**src/rtl/multi_object_slot_manager.sv**
```systemverilog
// Object slot manager: OBJECT_AMOUNT slots with a valid/ready spawn port, per-tick movement,
// centi-second lifetime, combinational pixel render and a registered player-hit mask.
module multi_object_slot_manager #(
  parameter int OBJECT_AMOUNT = 8,
  parameter int SPEED_W       = 5,
  parameter int LIFE_W        = 8,
  parameter int IDX_W         = (OBJECT_AMOUNT > 1) ? $clog2(OBJECT_AMOUNT) : 1
) (
  input  logic                     clk_calculation,
  input  logic                     reset,
  input  logic                     tick,
  input  logic                     centi_tick,
  input  logic                     spawn_valid,
  output logic                     spawn_ready,
  input  logic [2:0]               spawn_dir,
  input  logic [9:0]               spawn_x,
  input  logic [9:0]               spawn_y,
  input  logic [9:0]               spawn_w,
  input  logic [9:0]               spawn_h,
  input  logic [SPEED_W-1:0]       spawn_speed,
  input  logic [LIFE_W-1:0]        spawn_life,
  output logic [IDX_W-1:0]         spawn_slot,
  input  logic [9:0]               display_x1,
  input  logic [9:0]               display_y1,
  input  logic [9:0]               display_x2,
  input  logic [9:0]               display_y2,
  input  logic [9:0]               player_x,
  input  logic [9:0]               player_y,
  input  logic [9:0]               player_w,
  input  logic [9:0]               player_h,
  input  logic [9:0]               x,
  input  logic [9:0]               y,
  output logic                     object_signal,
  output logic [OBJECT_AMOUNT-1:0] active_mask,
  output logic [OBJECT_AMOUNT-1:0] hit_mask,
  output logic                     is_trigger_player,
  output logic [IDX_W-1:0]         hit_index,
  output logic [15:0]              drop_count
);

  localparam int N = OBJECT_AMOUNT;
  localparam logic [2:0] DIR_UP    = 3'd1;
  localparam logic [2:0] DIR_DOWN  = 3'd2;
  localparam logic [2:0] DIR_LEFT  = 3'd3;
  localparam logic [2:0] DIR_RIGHT = 3'd4;

  typedef struct packed {
    logic [9:0]         x;
    logic [9:0]         y;
    logic [9:0]         w;
    logic [9:0]         h;
    logic [2:0]         dir;
    logic [SPEED_W-1:0] speed;
    logic [LIFE_W-1:0]  life;
  } slot_t;

  slot_t            slot_q [N];
  slot_t            slot_d [N];
  logic [N-1:0]     active_q, active_d;
  logic [N-1:0]     hit_q, hit_d;
  logic             ready_q, ready_d;
  logic             trig_q, trig_d;
  logic [IDX_W-1:0] spawn_slot_q, spawn_slot_d;
  logic [IDX_W-1:0] hit_index_q, hit_index_d;
  logic [15:0]      drop_q, drop_d;
  logic [IDX_W-1:0] free_idx;
  logic             accept;

  // ready_q always mirrors "some slot is free", so a free index exists whenever accept is high.
  assign accept = spawn_valid && ready_q;

  always_comb begin
    free_idx = '0;
    for (int i = N - 1; i >= 0; i--) begin
      if (!active_q[i]) free_idx = IDX_W'(i);
    end
  end

  always_comb begin
    // NOTE: every combinational output gets a default before any branch so no latch is inferred.
    active_d = active_q;
    slot_d   = slot_q;
    for (int i = 0; i < N; i++) begin : g_slot
      logic [10:0] mx, my, spd;
      logic        lost, expired;
      mx      = {1'b0, slot_q[i].x};
      my      = {1'b0, slot_q[i].y};
      spd     = 11'(slot_q[i].speed);
      expired = 1'b0;
      if (tick) begin
        case (slot_q[i].dir)
          DIR_UP:    my = my - spd;
          DIR_DOWN:  my = my + spd;
          DIR_LEFT:  mx = mx - spd;
          DIR_RIGHT: mx = mx + spd;
          default:   ;
        endcase
      end
      // Bit 10 flags both an underflow below 0 and a result above 1023.
      lost = mx[10] || my[10]
          || (mx + {1'b0, slot_q[i].w} <= {1'b0, display_x1}) || (mx >= {1'b0, display_x2})
          || (my + {1'b0, slot_q[i].h} <= {1'b0, display_y1}) || (my >= {1'b0, display_y2});
      if (centi_tick && slot_q[i].life != '0) begin
        expired = (slot_q[i].life == LIFE_W'(1));
        if (active_q[i]) slot_d[i].life = slot_q[i].life - LIFE_W'(1);
      end
      if (active_q[i]) begin
        slot_d[i].x = mx[9:0];
        slot_d[i].y = my[9:0];
        if (lost || expired) active_d[i] = 1'b0;
      end
      if (accept && free_idx == IDX_W'(i)) begin
        slot_d[i]   = '{x: spawn_x, y: spawn_y, w: spawn_w, h: spawn_h, dir: spawn_dir,
                        speed: spawn_speed, life: spawn_life};
        active_d[i] = 1'b1;
      end
    end
  end

  assign ready_d      = ~&active_d;
  assign spawn_slot_d = accept ? free_idx : spawn_slot_q;
  assign drop_d       = (spawn_valid && !ready_q && drop_q != 16'hFFFF) ? drop_q + 16'd1 : drop_q;

  always_comb begin
    hit_d       = '0;
    hit_index_d = '0;
    for (int i = 0; i < N; i++) begin
      hit_d[i] = active_q[i] && (slot_q[i].w != '0) && (slot_q[i].h != '0)
              && ({1'b0, player_x} < {1'b0, slot_q[i].x} + {1'b0, slot_q[i].w})
              && ({1'b0, player_x} + {1'b0, player_w} > {1'b0, slot_q[i].x})
              && ({1'b0, player_y} < {1'b0, slot_q[i].y} + {1'b0, slot_q[i].h})
              && ({1'b0, player_y} + {1'b0, player_h} > {1'b0, slot_q[i].y});
    end
    for (int i = N - 1; i >= 0; i--) begin
      if (hit_d[i]) hit_index_d = IDX_W'(i);
    end
  end

  assign trig_d = |hit_d;

  always_comb begin
    object_signal = 1'b0;
    for (int i = 0; i < N; i++) begin
      if (active_q[i] && x >= slot_q[i].x && {1'b0, x} < {1'b0, slot_q[i].x} + {1'b0, slot_q[i].w}
          && y >= slot_q[i].y && {1'b0, y} < {1'b0, slot_q[i].y} + {1'b0, slot_q[i].h})
        object_signal = 1'b1;
    end
  end

  // NOTE: state registers use non-blocking assignments so every flop samples pre-edge values.
  always_ff @(posedge clk_calculation) begin
    if (reset) begin
      active_q     <= '0;
      hit_q        <= '0;
      ready_q      <= 1'b1;
      trig_q       <= 1'b0;
      spawn_slot_q <= '0;
      hit_index_q  <= '0;
      drop_q       <= '0;
      // NOTE: slot storage is cleared too, so a reset leaves no stale object data behind.
      for (int i = 0; i < N; i++) slot_q[i] <= '0;
    end else begin
      active_q     <= active_d;
      hit_q        <= hit_d;
      ready_q      <= ready_d;
      trig_q       <= trig_d;
      spawn_slot_q <= spawn_slot_d;
      hit_index_q  <= hit_index_d;
      drop_q       <= drop_d;
      slot_q       <= slot_d;
    end
  end

  assign spawn_ready       = ready_q;
  assign spawn_slot        = spawn_slot_q;
  assign active_mask       = active_q;
  assign hit_mask          = hit_q;
  assign is_trigger_player = trig_q;
  assign hit_index         = hit_index_q;
  assign drop_count        = drop_q;

endmodule

```
**config.mk**
```make
export PLATFORM = ihp-sg13g2
export DESIGN_NAME = multi_object_slot_manager
export DESIGN_NICKNAME = d
export VERILOG_FILES = /design/src/rtl/multi_object_slot_manager.sv
export SDC_FILE = /design/constraint.sdc
export NUM_CORES = 2
export LEC_CHECK = 0
export BUFFER_PORTS_ARGS = -buffer_cell sg13g2_buf_2
export CORE_UTILIZATION = 60
export CTS_BUF_LIST = sg13g2_buf_4 sg13g2_buf_8
export DETAILED_ROUTE_END_ITERATION = 16
export PLACE_DENSITY = 0.77
export SLEW_MARGIN = 20
export SYNTH_ARGS = -nofsm -noshare
export SYNTH_HDL_FRONTEND = slang
export SYNTH_SLANG_ARGS = --single-unit
```
**constraint.sdc**
```tcl
create_clock -name clk_calculation -period 7.3 [get_ports clk_calculation]
set_input_delay 1.095 -clock clk_calculation [delete_from_list [all_inputs] [get_ports clk_calculation]]
set_output_delay 1.095 -clock clk_calculation [all_outputs]
set_load 0.02 [all_outputs]
```
Word level (Yosys, flattened, before mapping) --
Index checks and enable logic that the tools add are counted.
Word-level totals: register bits after elaboration 488, output and inout bits 41
Operators by class: add/subtract/negate cells 75, order comparisons 96, equality and inequality tests 48, muxes and demuxes 119, reductions and logical operators 203
Operators by type and width (number):
- $mux W56 | 8
- $lt A10 B11 Y1 | 32
- $pmux W11 S2 | 16
- $add A10 B10 Y11 | 18
- $add A10 B5 Y11 | 16
- $add A11 B10 Y11 | 16
- $ge A11 B10 Y1 | 16
- $gt A11 B10 Y1 | 16
- $le A11 B10 Y1 | 16
- $mux W11 | 16
- $sub A10 B5 Y11 | 16
- $ge A10 B10 Y1 | 16
- $mux W20 | 8
- $reduce_bool A10 Y1 | 16
- $mux W8 | 16
- $logic_and A1 B1 Y1 | 99
- $eq A8 B1 Y1 const B | 8
- $reduce_bool A8 Y1 | 8
- $sub A8 B1 Y8 const B | 8
- $eq A3 B2 Y1 const B | 18
- $logic_or A1 B1 Y1 | 48
- $mux W1 | 41
- $eq A3 B3 Y1 const B | 12
- $mux W3 | 12
- other kinds (13) | 45

Depth between registers and ports, before layout --
word-level depth 15, gate-level depth with buffers 30

Worst setup path after synthesis --
OpenSTA, ideal clock, no wires.
path type input-to-output, start input port x[0], end output port object_signal, arrival 3.083 ns, required time 6.205 ns, slack 3.122 ns, stages on the path 20, buffers on the path 2, cells stage by stage buf_1 > buf_1 > nand3_1 > and3_1 > a21oi_1 > a221oi_1 > o21ai_1 > a21oi_1 > o21ai_1 > a21o_1 > o21ai_1 > o21ai_1 > a21oi_1 > nor2_1 > o21ai_1 > a21o_1 > a21o_1 > and2_1 > a22oi_1 > nand4_1
On the way: word-level cells in the longest chain between the ends 13, elaborated cells on any way between the ends 56
RTL lines:
- start, declared | line 31 | input logic [9:0] x,
- $ge A10 B10 Y1 | line 144 | if (active_q[i] && x >= slot_q[i].x && {1'b0, x} < {1'b0, slot_q[i].x} + {1'b0, slot_q[i].w}
- $logic_and A1 B1 Y1 (2 in a row) | line 144
- $logic_and A1 B1 Y1 (2 in a row) | line 145 | && y >= slot_q[i].y && {1'b0, y} < {1'b0, slot_q[i].y} + {1'b0, slot_q[i].h})
- $mux W1 (7 in a row) | line 144
- $mux W1 (*) | line 144
- end, declared | line 33 | output logic object_signal,
Mark *: on every way between the ends. The rest lies on a longest branch, timed or not.

Final worst setup path --
start input port y[1], end output port object_signal
On the way: word-level cells in the longest chain between the ends 11, elaborated cells on any way between the ends 40
RTL lines:
- start, declared | line 32 | input logic [9:0] y,
- $ge A10 B10 Y1 | line 145
- $logic_and A1 B1 Y1 (2 in a row) | line 145
- $mux W1 (7 in a row) | line 144
- $mux W1 (*) | line 144
Marks and branches as above.

==> results.py <==
metrics = {
    "status": {
        "status": "complete, but fails checks",
        "violations": "fanout limit",
    },
    "sta": {
        "finalSetupViolations": 0,
        "fin_setup_tns_ns": 0,
        "drv_fanout": 1,
        "tightestPinTransition_ns": 0.873,
        "holdWs_ns": 0.312,
        "clock.fmax_mhz": 185,
        "hold_viol": 0,
        "min_period_over_period_pct": 74.2,
        "fin_worst_skew_ns": 0.0230,
        "setup_ws_ns": 1.88,
        "finalCriticalPeriod_ns": 5.42,
        "rsz0062_at_grt": "false",
        "maxSlewViolCount": 0,
        "slew_headroom_pct": 65.2,
    },
    "finish": {
        "drive_gt1_share_pct": 3.71,
        "antennaDiodeCount": 0,
        "fin_area_um2": 129000,
        "final_util_pct": 59.4,
        "multi_input_area_um2": 89700,
        "ff_latch_area_um2": 23900,
        "n_fill_cell": 12600,
        "finalNetCount": 11800,
        "area_growth_pct": -1.94,
    },
    "logic_synthesis": {
        "ys.flop_type": "dfrbpq_1",
        "ys.warnings.count": 1,
        "postSynthRegisterBits": 488,
        "synth_area_per_cell_um2": 11.2,
        "synth.distinct_cells": 42,
        "synthCells": 11800,
        "synth.yosys.seq_area_share_pct": 18.1,
        "syn_area_um2": 132000,
    },
    "setup_path": {
        "path_common_cell": "o21ai_1",
        "critPathSlowestCell": "nand4_1",
        "crit_arrival_ns": 4.32,
        "worstSetupEndpointType": "output port",
        "r2r-start": "slot_q[126]",
        "critPathKind": "in2out",
        "critPathLaunchType": "primary input",
        "rr_worst_depth": 19,
        "crit_fanout": 8,
        "crit_path_max_incr_delay_ns": 0.34,
        "r2r-end": "spawn_ready",
        "crit_path_cell_trace": "buf_2 -> buf_1 -> buf_1 -> buf_1 -> o21ai_1 -> nor2b_1 -> nand3_1 -> a221oi_1 -> o21ai_1 -> a21oi_1 -> o21ai_1 -> a21oi_1 -> nor2_1 -> a21oi_1 -> a21o_1 -> o21ai_1 -> nand3_1 -> a22oi_1 -> nor4_1 -> a22oi_1 -> nand4_1 -> buf_2",
        "worstPathRequired_ns": 6.20,
        "r2r_slack_ns": 2.29,
    },
    "clock_tree": {
        "cts_max_level": 4,
        "cts_root_buf": "buf_8",
        "cts.hold.buffers_added": 0,
        "clock_latency_ns": 0.42,
        "cts_made_buffers": 81,
        "path_clk_slew_ns": 0.03,
        "cts_setup_buffers": 0,
        "cts_resized": 0,
        "clock-sinks": 488,
        "clockBufferDepth": 3,
        "cts_tree": "built",
    },
    "placement": {
        "place_area_um2": 127000,
        "dpl.hpwl_um": 348000,
        "place_congestion": 0.640,
        "post-place-ws_ns": 1.70,
        "port_buffers": 201,
    },
    "grt": {
        "grtUsageTotal_pct": 20.2,
        "grt-busiest-layer": "Metal2",
        "grtUsagemetal4_pct": 5.80,
        "grt_max_degree": 17,
        "grt_pass1_wl_um": 594000,
        "grt_pass1_vias": 75800,
        "metal2_usage_pct": 45.9,
        "gr-total-overflow": 0,
        "grt_use_metal3_pct": 30.6,
        "antenna_found_initial": 0,
    },
    "die": {
        "dieArea_um2": 254000,
        "die_x_um": 504,
        "io_pins": 202,
        "die-height_um": 504,
        "floorplan.initialDensity_pct": 60.6,
        "rows": 123,
        "nWellTaps": 0,
        "coreArea_um2": 218000,
    },
    "routing": {
        "drt_pass1_iterations": 6,
        "drtAntennaViolNets": 0,
        "vias_per_cell": 7.60,
        "num_vias": 88500,
        "drc": 0,
        "wirelength_um": 417000,
        "route.detailed.wl_per_inst_um": 35.8,
        "drt_iter0_markers": 10500,
    },
    "power": {
        "power_density_nw_per_um2": 50.5,
        "p_leak_nw": 5940,
        "peakVddDrop_mv": 4.59,
    },
    "min_path": {
        "holdPathStages": 2,
        "min_to": "slot_q[231]",
        "hp-start": "slot_q[231]",
        "hp-class": "reg2reg",
    },
    "flow_run": {
        "cap_viol_max_count": 0,
    },
}
worst max path at each step:
stage | startpoint | to | slack [ns] | depth (start not counted)
floorplan | x[0] | object_signal | 3.12 | 20
global placement | tick | spawn_ready | 1.79 | 23
detailed placement | tick | spawn_ready | 1.70 | 24
CTS | y[1] | object_signal | 2.00 | 22
global route | slot_q[205] | object_signal | 1.72 | 21
finish | y[1] | object_signal | 1.88 | 22
cells in the mapped netlist (all sizes together), types with 175 or more instances:
library cell | n | area, um^2
o21ai | 1055 | 9570
nor2 | 1206 | 8800
nand3 | 504 | 4570
nand2 | 1360 | 9920
xor2 | 175 | 2540
or2 | 182 | 1650
and2 | 235 | 2130
nor3 | 433 | 4070
nand4 | 204 | 2220
nor4 | 220 | 2730
inv | 399 | 2220
a21oi | 1181 | 10900
dfrbpq | 488 | 23900
a22oi | 337 | 3660
a21o | 284 | 3610
buf | 1817 | 16200
a221oi | 389 | 5650
xnor2 | 540 | 7840
cells in the final DEF (no fill, tap or decap), types with 19 or more instances in the layout:
master / n
buf_8: 81
or3_1: 80
nor4_2: 31
o21ai_1: 1055
nand2b_1: 155
and2_1: 235
nor4_1: 189
a21oi_2: 30
nor3_2: 19
buf_1: 867
and3_1: 91
nor2_1: 1192
inv_2: 28
nor3_1: 414
inv_1: 387
a221oi_1: 389
nand3_1: 504
mux2_1: 113
a21o_1: 283
a22oi_1: 337
buf_2: 201
and4_1: 60
xnor2_1: 540
nand4_1: 204
xor2_1: 175
dfrbpq_1: 488
or4_1: 64
nand2_1: 1345
nor2b_1: 158
nand3b_1: 64
a21oi_1: 1151
or2_1: 182
tiehi: 488
worst max-delay path: cells and delay by family:
| kind | cells | cell delay [ns] |
|---|---|---|
| AO/OA/AOI/OAI | 11 | 1.44 |
| buffers and inverters | 5 | 0.95 |
| AND/OR/NAND/NOR | 6 | 0.85 |
power breakdown:
group	internal (mW)	total [mW]	switching, mW
registers	3.65	3.69	0.0376
clock network	0.828	1.67	0.842
logic	0.319	1.17	0.852
final cells by class:
cell class,instances,area share (%)
clock buffer,81,1.48
clock inverter,18,0.0841
inverter,399,1.72
multi-input combinational,9100,69.3
sequential,488,18.5
tie,488,2.74
timing repair buffer,1068,6.27
registers in the layout (all words and copies together), names as in the netlist:
signal             cells
drop_count            16
active_mask            8
is_trigger_player      1
spawn_slot             3
hit_index              3
hit_mask               8
slot_q               448
spawn_ready            1
cell families after synthesis:
group / count (synthesis) / synth area share [%]
AOI/OAI and AO/OA: 3246 / 25.3
xor gates and xnor gates: 715 / 7.86
buffers and inverters: 2216 / 14.0
DFF: 488 / 18.1
muxes: 113 / 1.55
other: 1 / 0.00550
and+or+nand+nor: 5026 / 33.2
per-layer routing:
layer / wire length (um) / vias up
Metal5: 6120 / -
Metal4: 70700 / 496
Metal3: 173000 / 8069
Metal2: 166000 / 40000
Metal1: - / 39900
metrics by stage:
step	power (mW)	instances
2_1_floorplan	4.49	12300
3_3_place_gp	4.82	11500
3_5_place_dp	4.85	11500
4_1_cts	6.46	11600
5_1_grt	6.70	11600
6_report	6.54	11600
No activity file was read; power rests on OpenSTA's default activity.
